File: src/rtl/instr_encoder.sv
// Instruction encoder: packs field-level requests into 32-bit ISA words and writes them
// sequentially into instruction memory. LI expands to LUI + LLI at consecutive addresses.
// Optional feature: define INSTR_ENC_CHECKSUM_EN to add a running XOR checksum output.
module instr_encoder #(
    parameter int unsigned ADDR_W = 8
) (
    input  logic              clk,
    input  logic              rst_n,
    input  logic              in_valid,
    output logic              in_ready,
    input  logic [5:0]        in_op,
    input  logic [4:0]        in_rd,
    input  logic [4:0]        in_rs1,
    input  logic [4:0]        in_rs2,
    input  logic [31:0]       in_imm,
    input  logic              addr_load,
    input  logic [ADDR_W-1:0] addr_load_val,
    output logic              mem_we,
    output logic [ADDR_W-1:0] mem_addr,
    output logic [31:0]       mem_wdata,
    output logic              full,
    output logic              err_illegal,
    output logic              err_range,
`ifdef INSTR_ENC_CHECKSUM_EN
    output logic [31:0]       checksum,
`endif
    output logic [ADDR_W:0]   wr_count
);

    localparam logic [5:0] OpNop  = 6'h00;
    localparam logic [5:0] OpAdd  = 6'h01;
    localparam logic [5:0] OpSub  = 6'h02;
    localparam logic [5:0] OpMul  = 6'h03;
    localparam logic [5:0] OpAnd  = 6'h04;
    localparam logic [5:0] OpOr   = 6'h05;
    localparam logic [5:0] OpJmp  = 6'h06;
    localparam logic [5:0] OpLui  = 6'h07;
    localparam logic [5:0] OpLli  = 6'h08;
    localparam logic [5:0] OpCmp  = 6'h0A;
    localparam logic [5:0] OpJeq  = 6'h0B;
    localparam logic [5:0] OpLod  = 6'h0C;
    localparam logic [5:0] OpStr  = 6'h0D;
    localparam logic [5:0] OpXor  = 6'h0E;
    localparam logic [5:0] OpXnor = 6'h0F;
    localparam logic [5:0] OpShl  = 6'h10;
    localparam logic [5:0] OpShr  = 6'h11;
    localparam logic [5:0] OpJne  = 6'h12;
    localparam logic [5:0] OpLi   = 6'h3F;

    localparam logic [ADDR_W-1:0] LastAddr = '1;

    typedef enum logic [1:0] {
        StIdle,
        StWr,
        StLi1
    } state_e;

    state_e            state_q;
    logic [ADDR_W-1:0] wptr_q;      // next address to allocate
    logic [31:0]       li_lo_q;     // pending LLI word while in StLi1

    logic        accept;
    logic [31:0] enc_word;
    logic [31:0] enc_lo_word;
    logic        enc_illegal;
    logic        enc_range;
    logic        enc_is_li;

    assign in_ready = !full && !addr_load && (state_q != StLi1);
    assign accept   = in_valid && in_ready;

    // Field packing and legality/range classification of the incoming request
    always_comb begin
        enc_word    = 32'h0;
        enc_lo_word = {OpLli, in_rd, 5'b0, in_imm[15:0]};
        enc_illegal = 1'b0;
        enc_range   = 1'b0;
        enc_is_li   = 1'b0;
        case (in_op)
            OpNop: enc_word = 32'h0;
            OpAdd, OpSub, OpMul, OpAnd, OpOr, OpXor, OpXnor, OpShl, OpShr:
                enc_word = {in_op, in_rs1, in_rs2, in_rd, 11'b0};
            OpCmp: enc_word = {in_op, in_rs1, in_rs2, 16'b0};
            OpJmp, OpJeq, OpJne: begin
                enc_word  = {in_op, in_imm[25:0]};
                enc_range = (in_imm[31:26] != 6'b0);
            end
            OpLui, OpLli: begin
                enc_word  = {in_op, in_rd, 5'b0, in_imm[15:0]};
                enc_range = (in_imm[31:16] != 16'b0);
            end
            OpLod, OpStr: enc_word = {in_op, in_rd, in_rs1, 16'b0};
            OpLi: begin
                enc_word  = {OpLui, in_rd, 5'b0, in_imm[31:16]};
                enc_is_li = 1'b1;
                // LI needs two slots; a single remaining slot cannot hold it
                enc_range = (wptr_q == LastAddr);
            end
            default: enc_illegal = 1'b1;
        endcase
    end

    // Control FSM with registered memory-write and status outputs
    always_ff @(posedge clk or negedge rst_n) begin
        if (!rst_n) begin
            state_q     <= StIdle;
            wptr_q      <= '0;
            li_lo_q     <= 32'h0;
            mem_we      <= 1'b0;
            mem_addr    <= '0;
            mem_wdata   <= 32'h0;
            full        <= 1'b0;
            err_illegal <= 1'b0;
            err_range   <= 1'b0;
            wr_count    <= '0;
        end else begin
            mem_we      <= 1'b0;
            err_illegal <= 1'b0;
            err_range   <= 1'b0;
            // When not writing, mem_addr tracks the next allocation address
            mem_addr    <= wptr_q;
            if (addr_load) begin
                // Any pending LLI is dropped; the word already on the bus completes as is
                state_q  <= StIdle;
                wptr_q   <= addr_load_val;
                mem_addr <= addr_load_val;
                full     <= 1'b0;
                wr_count <= '0;
            end else if (state_q == StLi1) begin
                state_q   <= StWr;
                mem_we    <= 1'b1;
                mem_addr  <= wptr_q;
                mem_wdata <= li_lo_q;
                wptr_q    <= wptr_q + ADDR_W'(1);
                wr_count  <= wr_count + (ADDR_W+1)'(1);
                if (wptr_q == LastAddr) full <= 1'b1;
            end else if (accept) begin
                if (enc_illegal) begin
                    state_q     <= StIdle;
                    err_illegal <= 1'b1;
                end else if (enc_range) begin
                    state_q   <= StIdle;
                    err_range <= 1'b1;
                end else begin
                    state_q   <= enc_is_li ? StLi1 : StWr;
                    li_lo_q   <= enc_lo_word;
                    mem_we    <= 1'b1;
                    mem_addr  <= wptr_q;
                    mem_wdata <= enc_word;
                    wptr_q    <= wptr_q + ADDR_W'(1);
                    wr_count  <= wr_count + (ADDR_W+1)'(1);
                    if (wptr_q == LastAddr) full <= 1'b1;
                end
            end else begin
                state_q <= StIdle;
            end
        end
    end

`ifdef INSTR_ENC_CHECKSUM_EN
    // Running XOR of every word presented on the write bus
    always_ff @(posedge clk or negedge rst_n) begin
        if (!rst_n) begin
            checksum <= 32'h0;
        end else if (addr_load) begin
            checksum <= 32'h0;
        end else if (mem_we) begin
            checksum <= checksum ^ mem_wdata;
        end
    end
`endif

endmodule

File: config.mk
export PLATFORM = ihp-sg13g2
export DESIGN_NAME = instr_encoder
export DESIGN_NICKNAME = d
export VERILOG_FILES = /design/src/rtl/instr_encoder.sv
export SDC_FILE = /design/constraint.sdc
export NUM_CORES = 1
export LEC_CHECK = 0
export BUFFER_PORTS_ARGS = -buffer_cell sg13g2_buf_2
export CAP_MARGIN = 25
export CORE_UTILIZATION = 50
export CTS_BUF_LIST = sg13g2_buf_8 sg13g2_buf_16
export CTS_CLUSTER_SIZE = 5
export DETAILED_ROUTE_END_ITERATION = 12
export GPL_TIMING_DRIVEN = 0
export PLACE_DENSITY_LB_ADDON = 0.08
export SKIP_LAST_GASP = 1
export SLEW_MARGIN = 20
export SYNTH_ARGS = -nofsm -noshare
export SYNTH_HDL_FRONTEND = slang
export SYNTH_SLANG_ARGS = --single-unit
export TNS_END_PERCENT = 5
File: constraint.sdc
create_clock -name clk -period 1.5 [get_ports clk]
set_input_delay 0.15 -clock clk [delete_from_list [all_inputs] [get_ports clk]]
set_output_delay 0.15 -clock clk [all_outputs]
set_load 0.01 [all_outputs]
==> metrics, run 1 <==
status=finished with violations; failing checks=max-fanout violations, negative setup slack; critical path launch point type=input pin; mapped cell area=0.00851 mm^2; Placed Cells incl. Taps=662; Clock Skew=0.0281 ns; Metal2 WL=11300 um; multiplexer share of the synthesized area=6.61%; sequential element share of the synthesized area=48.4%; PortBufs=114; Setup WS pre-CTS=-0.841 ns; Fmax=660 MHz; initial antenna violation count=0; Max-Cap Viols=0; WHS=0.0414 ns; WL/cell=30.7 um; chip height=165 um; flops & latches, synth=84; final hold violation count=0; initial DRC count=270; worst-path cell chain=buf_2, and4_1, and2_1, buf_2, buf_2, buf_1, buf_1, buf_1, a21oi_1, a221oi_1, a21o_1; Antenna Violating Nets Remaining=0; Compound-Gate Fraction of Synth Area=16.9%; All-Layer GR Usage=10.9%; post-layout minimum cycle time=1.52 ns; max-fanout violation count=1; clock sinks=84; Area Growth Syn to Fin=34.5%; Max clock buf depth=2; first-pass GRT wire length=32800 um; root buffer cell=buf_8; die area=0.0274 mm^2; slowest stage delay, CP=0.21 ns; Worst Tran Pin Value=0.480 ns; number of buffers created by CTS=17; unrepaired setup endpoints after global routing=true; worst min path class=input pin to register; Core ar.=0.0167 mm^2; Crit Path Category=input pin to register; warnings from Yosys=1; Worst-path clk slew=0.03 ns; final period utilization=101%; Worst Setup Slack, final=-0.0153 ns; Mapped Cells=497; uppermost routed layer=Metal5; largest family of logic cells by synthesized area=simple AND/OR/NAND/NOR gates; antenna cells=0; Syn Nets=562; largest net degree at the start of global routing=17; sum of negative setup slack=-0.0168 ns; Setup violations, final=2; CTS tree=done; Metal4 routed WL=861 um; xor/xnor cell area share of the yosys netlist=0.512%; Leak=417 nW; Post-Route WL=22200 um; final instance area=0.0114 mm^2; Initial Util=50.9%; Worst Path Required=1.69 ns; Overflow after GRT=0; CP max FO=8; tap cells=0; pwr dens=576 mW/mm^2; Detail Placement HPWL=16800 um; DRT Pass-1 Iters=4; drc violations=0; critical path capture point type=register; Die Width=165 um; Top Ports=119; Metal3 WL=9910 um; clock insertion delay at the later pin of the skew report=0.31 ns; Synth Flop Type=dfrbpq_1; Placed Instance Area=0.00991 mm^2; H-tree levels=4; Worst IR Drop VDD=0.00672 V; nets@finish=777; drt via density=6.30; row count=34; CP max stage cell=and4_1; Synth cell types=34; Vias=4549; post-synthesis simple-gate area fraction=18.2%; Slew Limit Fails=0; global placement routability congestion=0.511; CP arrival=1.71 ns; Avg Synthesized Cell Area=17.1 um^2; vias in the first global route=4614; Non-Filler Instances=722; ratio of cells with drive above 1 in the final layout=27.8%; Slew HR=80.8%
==> area by class of cell <==
| cell class | count | area (um^2) |
|---|---|---|
| buffer | 42 | 650 |
| clock buffer | 17 | 749 |
| clock inverter | 12 | 65.3 |
| fill | 825 | 5280 |
| inverter | 26 | 142 |
| multi-input combinational | 340 | 3660 |
| sequential | 84 | 4120 |
| tie | 1 | 7.26 |
| timing repair buffer | 200 | 2040 |
==> routing by layer <==
| metal | global-route usage, % | up-vias |
|---|---|---|
| Metal3 | 17.4 | 151 |
| Metal1 | - | 2281 |
| Metal4 | 0.219 | 8 |
| Metal5 | 0.0930 | - |
| Metal2 | 26.8 | 2109 |
==> path summary, 6_finish.rpt <==
check / startpoint / endpoint / slack [ns] / cells after the start
worst max register to register: wptr_q[1] / mem_wdata[12] / 0 / 11
min in group asynchronous: rst_n / wr_count[2] / 0.23 / 2
worst min register to register: mem_wdata[10] / mem_wdata[10] / 0.28 / 2
worst min-delay path: addr_load_val[2] / mem_addr[2] / 0.04 / 3
max in group asynchronous: rst_n / mem_wdata[21] / 0.62 / 5
worst max-delay path: in_op[5] / mem_wdata[15] / -0.02 / 11
==> state kept, by name (all words and copies together), names as in the netlist <==
signal	cells
err_illegal	1
err_range	1
full	1
li_lo_q	22
mem_addr	8
mem_wdata	31
mem_we	1
state_q	2
wptr_q	8
wr_count	9
==> stage by stage <==
step                      total power, mW  util [%]
after floorplan                      3.85         -
after global placement               4.11      57.1
after detailed placement             4.16      59.3
after CTS                            6.57      65.7
after global routing                 6.80      68.4
final                                6.59      68.4
==> synth_stat cells, types with 2 or more instances <==
library cell  count  area [um^2]
a21o_1           17          216
inv_1            26          142
nand4_1           5         54.4
nor2_1           29          210
dfrbpq_1         84         4120
a21oi_2           2         29.0
and4_1            5         72.6
nand2b_1         12          109
buf_8            12          283
nand2_1          49          356
nor2b_2           2         25.4
mux2_1           31          562
or4_1             4         58.1
xnor2_1           3         43.5
nor4_1           10          109
or2_1             5         45.4
buf_4             9          131
a22oi_1          26          282
buf_1            15          109
nand3_1           8         72.6
buf_2             9         81.6
nor2b_1          11         99.8
and3_1            3         38.1
and2_1            5         45.4
a221oi_1         23          334
o21ai_1          32          290
a21oi_1          32          290
nor3_1           22          200
==> logic make-up after synthesis <==
kind of cell | count (synthesis)
mux | 31
flops | 84
simple gates | 174
buf+inv | 72
other cells | 1
compound gates | 132
xor+xnor | 3
==> timing repair <==
action                                  in CTS  in global routing
gates resized for setup                     45                 23
endpoints found under the hold margin        0                  7
pin swaps                                    6                 14
endpoints found under the setup margin      70                 65
setup buffers                                5                 24
hold buffers                                 0                  6
==> power by group <==
part | internal, mW | total, mW | switching, mW
Sequential | 3.39 | 3.48 | 0.0925
Clock | 1.62 | 2.39 | 0.765
Combinational | 0.373 | 0.718 | 0.345
Total | 5.39 | 6.59 | 1.20
==> worst max-delay path: cells and delay by family <==
| family | cells | cell delay [ns] |
|---|---|---|
| AO/OA/AOI/OAI | 3 | 0.43 |
| buffers and inverters | 6 | 0.80 |
| AND/OR/NAND/NOR | 2 | 0.32 |
==> cell usage in the layout (no fill, tap or decap) <==
master,n
nor3_2,4
and3_2,1
and3_1,2
dfrbpq_2,4
a21oi_2,4
mux2_1,31
tielo,1
buf_8,12
dlygate4sd3_1,6
nor2_2,2
nor3_1,19
nand3b_1,1
nor4_2,1
nand2_2,4
or2_1,5
nor2b_1,9
buf_4,13
o21ai_1,32
a221oi_1,23
buf_1,76
and4_1,5
nor2b_2,4
a22oi_1,26
dfrbpq_1,80
nand4_1,5
nand3_1,8
nor2_1,28
a21o_1,17
nand2_1,46
buf_2,126
inv_1,38
nor4_1,9
xnor2_1,3
a21oi_1,30
or4_1,4
and2_1,5
nand2b_1,12
buf_16,26
Note: power is estimated with default switching activity, not from simulation.
==> inputs of run 2 (changes only) <==
==> constraint.sdc (replaced) <==
create_clock -name clk -period 1.5 [get_ports clk]
set_input_delay 0.15 -clock clk [delete_from_list [all_inputs] [get_ports clk]]
set_output_delay 0.15 -clock clk [all_outputs]
set_load 0.1 [all_outputs]
==> metrics, run 2 (synthesis results as in run 1) <==
Worst IR Drop VDD=0.00717 V; final instance area=0.0113 mm^2; PortBufs=114; global placement routability congestion=0.483; # hold bufs at CTS=0; Metal4 routed WL=1150 um; Initial Util=50.9%; most common cell after layout, fill and taps aside=buf_2; failing checks=max-fanout violations; max-fanout violation count=1; Metal3 WL=9900 um; root buffer cell=buf_8; CP arrival=1.66 ns; All-Layer GR Usage=10.9%; Placed Instance Area=0.00998 mm^2; Die Width=165 um; CTS tree=done; drc violations=0; Overflow after GRT=0; ratio of cells with drive above 1 in the final layout=29.8%; max reg flops=31; # fillers=841; Detail Placement HPWL=16900 um; final period utilization=99.1%; Leak=423 nW; WL/cell=30.7 um; Core ar.=0.0167 mm^2; Antenna Violating Nets Remaining=0; worst hold path startpoint=addr_load_val[0]; Placed Cells incl. Taps=663; Worst R2R Setup Slack=0.02 ns; Metal2 WL=10800 um; Setup violations, final=0; final hold violation count=0; Vias=4603; pwr dens=613 mW/mm^2; Post-Route WL=21800 um; unrepaired setup endpoints after global routing=true; post-layout minimum cycle time=1.49 ns; H-tree levels=4; Max clock buf depth=2; Fmax=673 MHz; row count=34; commonest non-fill, non-tap cells in the layout=133 x buf_2, 78 x dfrbpq_1, 64 x buf_1; largest net degree at the start of global routing=17; critical path launch point type=input pin; Min-Delay Endpoint=mem_addr[0]; R2R cell count=11; Top Ports=119; Clock Skew=0.00422 ns; Slew Limit Fails=0; CP max FO=8; Core Util, Final=67.5%; first-pass GRT wire length=33300 um; clock sinks=84; Max-Cap Viols=0; clock insertion delay at the later pin of the skew report=0.29 ns; hold path depth=3; Worst-path clk slew=0.03 ns; Non-Filler Instances=711; initial DRC count=318; reg2reg start=wptr_q[0]; reg-to-reg endpoint=mem_wdata[13]; Largest Register=mem_wdata; Slew HR=83.3%; nets@finish=766; vias in the first global route=4685; worst min path class=input pin to register; number of buffers created by CTS=17; Worst Path Required=1.68 ns; largest registers=mem_wdata x31, li_lo_q x22, wr_count x9; drt via density=6.47; Area Growth Syn to Fin=32.7%; DRT Pass-1 Iters=4; Crit Path Category=input pin to register; antenna cells=0; tap cells=0; die area=0.0274 mm^2; initial antenna violation count=0; status=finished with violations; critical path capture point type=register; Worst Tran Pin Value=0.419 ns; chip height=165 um
run 2: cell count changes in the layout (fill, tap and decap cells not counted), sizes merged:
cell	change
buf	-5
dlygate4sd3	-6
run 2: worst max-delay path by stage:
stage | start | to | slack [ns] | cells after the start
after floorplan | full | wr_count[1] | -0.29 | 7
after global placement | in_op[1] | mem_wdata[13] | -0.20 | 13
after detailed placement | in_op[1] | mem_wdata[13] | -0.96 | 16
after CTS | wptr_q[3] | mem_wdata[13] | -0.04 | 12
after global routing | in_op[0] | mem_wdata[13] | -0.07 | 16
final | in_op[0] | mem_wdata[13] | 0.01 | 16
run 2: metrics by stage:
stage	hold WS (ns)	total power, mW	setup TNS (ns)	setup slack (ns)
floorplan	0.247	4.20	-16.39	-0.287
global placement	0.273	4.47	-9.82	-0.199
detailed placement	0.277	4.51	-53.68	-0.963
CTS	0.0210	6.91	-0.606	-0.0421
global route	0.0294	7.11	-1.05	-0.0669
finish	0.0392	6.91	0	0.0138
run 2: per-layer routing:
metal | track usage (%) | vias to the layer above | share of wire [%]
Metal1 | - | 2265 | -
Metal2 | 27.1 | 2146 | 49
Metal3 | 17.6 | 190 | 45
Metal4 | 0.0674 | 2 | 5.3
Metal5 | 0 | - | 0.037
run 2: timing repair:
item,4_1_cts,5_1_grt
setup endpoints to repair,70,66
pin swaps,5,10
setup buffers,11,10
gates resized for setup,43,23
run 2: cell type report:
| class | count | area (um^2) | area share [%] |
|---|---|---|---|
| clock inverters | 12 | 65.3 | 0.579 |
| flip-flops and latches | 84 | 4130 | 36.6 |
| tie cells | 1 | 7.26 | 0.0643 |
| clock buffers | 17 | 749 | 6.64 |
| multi-input cells | 340 | 3680 | 32.6 |
| plain buffers | 44 | 633 | 5.61 |
| repair buffers | 187 | 1880 | 16.7 |
| inverters | 26 | 142 | 1.25 |
run 2: report_power, final:
part	switching [mW]	total [mW]	internal [mW]
Clock	0.745	2.36	1.62
Sequential	0.0911	3.48	3.39
Combinational	0.700	1.07	0.369
Total	1.54	6.91	5.38
run 2: worst max-delay path, stage by stage:
cell	delay, ns
buf_2	0.07
buf_4	0.08
buf_2	0.12
nor2b_2	0.08
a22oi_1	0.07
a221oi_1	0.17
buf_4	0.14
o21ai_1	0.06
buf_4	0.10
a22oi_1	0.12
buf_8	0.11
buf_16	0.07
buf_16	0.07
buf_16	0.07
a221oi_1	0.04
a21o_1	0.13
==> inputs of run 3 (changes only) <==
--- a/config.mk
+++ b/config.mk
@@ -7,8 +7,8 @@
 export LEC_CHECK = 0
 export BUFFER_PORTS_ARGS = -buffer_cell sg13g2_buf_2
 export CAP_MARGIN = 25
-export CORE_UTILIZATION = 50
-export CTS_BUF_LIST = sg13g2_buf_8 sg13g2_buf_16
+export CORE_UTILIZATION = 51
+export CTS_BUF_LIST = sg13g2_buf_8
 export CTS_CLUSTER_SIZE = 5
 export DETAILED_ROUTE_END_ITERATION = 12
 export GPL_TIMING_DRIVEN = 0
==> metrics, run 3 (synthesis results as in run 1) <==
Post-Route WL=21800 um; Setup violations, final=1; ratio of cells with drive above 1 in the final layout=29.4%; worst min path class=input pin to register; Storage cell area=0.00412 mm^2; max-fanout violation count=1; final instance area=0.0110 mm^2; Leak=395 nW; Max-Cap Viols=0; CP max FO=8; initial antenna violation count=0; largest net degree at the start of global routing=17; slowest stage delay, CP=0.14 ns; pwr dens=551 mW/mm^2; Clock Skew=0.00559 ns; Overflow after GRT=0; tap cells=0; Worst Setup Slack, final=-0.00153 ns; clock sinks=84; WL/cell=30.6 um; chip height=164 um; area of the multi-input gates=0.00368 mm^2; Detail Placement HPWL=17000 um; Antenna Violating Nets Remaining=0; final hold violation count=0; critical path capture point type=register; Fmax=666 MHz; crit-path most repeated cell=buf_16; Non-Filler Instances=712; Vias=4658; Crit Path Category=input pin to register; Core ar.=0.0160 mm^2; largest registers=mem_wdata x31, li_lo_q x22, wr_count x9; sum of negative setup slack=-0.00153 ns; first-pass GRT wire length=33000 um; Die Width=164 um; drt via density=6.54; Worst R2R Setup Slack=0.01 ns; commonest non-fill, non-tap cells in the layout=128 x buf_2, 79 x dfrbpq_1, 66 x buf_1; number of buffers created by CTS=17; Top Ports=119; post-layout minimum cycle time=1.50 ns; H-tree levels=4; Placed Instance Area=0.00998 mm^2; CP arrival=1.60 ns; DRT Pass-1 Iters=5; drc violations=0; PortBufs=114; nets@finish=767; status=finished with violations; worst-path cell chain=buf_2, buf_8, buf_4, nor2b_2, a22oi_1, a221oi_1, buf_2, o21ai_1, buf_4, a22oi_1, buf_8, buf_16, buf_16, buf_16, nand2_1, o21ai_1; Worst Path Required=1.59 ns; CTS tree=done; Worst-path clk slew=0.03 ns; Slew Limit Fails=0; CP max stage cell=a221oi_1; Placed Cells incl. Taps=663; Initial Util=53.0%; global placement routability congestion=0.497; # fillers=787; max reg flops=31; unrepaired setup endpoints after global routing=true; vias in the first global route=4659; Worst IR Drop VDD=0.00658 V; initial DRC count=295; row count=33; Largest Register=mem_wdata; failing checks=max-fanout violations, negative setup slack; Area Growth Syn to Fin=28.7%; die area=0.0269 mm^2; Max clock buf depth=2; clock insertion delay at the later pin of the skew report=0.23 ns; critical path launch point type=input pin; Slew HR=83.8%; antenna cells=0; All-Layer GR Usage=11.1%; root buffer cell=buf_8; most common cell after layout, fill and taps aside=buf_2; Worst Tran Pin Value=0.406 ns; final period utilization=100%
==> run 3: changes by cell type in the layout (fill, tap and decap cells not counted), sizes merged <==
cell / change
buf: +1
==> run 3: area by class of cell <==
type / count / area share [%]
flip-flops and latches: 84 / 37.7
multi-input cells: 340 / 33.6
repair buffers: 188 / 17.0
plain buffers: 44 / 6.15
clock buffers: 17 / 3.66
inverters: 26 / 1.29
clock inverters: 12 / 0.596
tie cells: 1 / 0.0663
==> run 3: worst paths after layout <==
path	from	end	depth (start not counted)
worst max-delay path	in_op[4]	mem_wdata[10]	16
worst min-delay path	addr_load_val[3]	mem_addr[3]	3
worst max register to register	wptr_q[3]	mem_wdata[10]	11
worst min register to register	mem_wdata[9]	mem_wdata[9]	2
max in group asynchronous	rst_n	li_lo_q[8]	5
min in group asynchronous	rst_n	wr_count[6]	2
==> run 3: where the power goes <==
group	switching, mW	total, mW	internal (mW)
combinational	0.695	1.06	0.369
sequential	0.0956	3.48	3.39
clock	0.634	1.48	0.850
total	1.42	6.03	4.61
==> run 3: through the flow <==
stage	setup slack (ns)	utilization, %	power, mW	hold WS, ns
after CTS	-0.0162	67.3	6.03	0.0880
after floorplan	-0.287	-	4.20	0.247
final	-0.00153	68.3	6.03	0.102
after detailed placement	-0.835	62.2	4.52	0.278
after global placement	-0.143	59.9	4.47	0.274
after global routing	-0.108	68.3	6.23	0.0798
==> run 3: repair_timing <==
action	in CTS	in global routing
setup endpoints to repair	69	62
hold buffers	0	0
gates resized for setup	52	15
setup buffers	7	15
pin swaps	8	9
==> run 3: worst max-delay path: cells and delay by family <==
kind	cells	cell delay, ns
buffers and inverters	9	0.81
and+or+nand+nor	2	0.19
AOI/OAI and AO/OA	5	0.45
==> run 3: layer usage <==
metal	wire length (um)	share of wire [%]	vias to the layer above	global-route usage, %
Metal3	9590	44	197	17.1
Metal4	1130	5.2	2	0.102
Metal1	-	-	2267	-
Metal5	18	0.083	-	0
Metal2	11000	51	2192	28.2
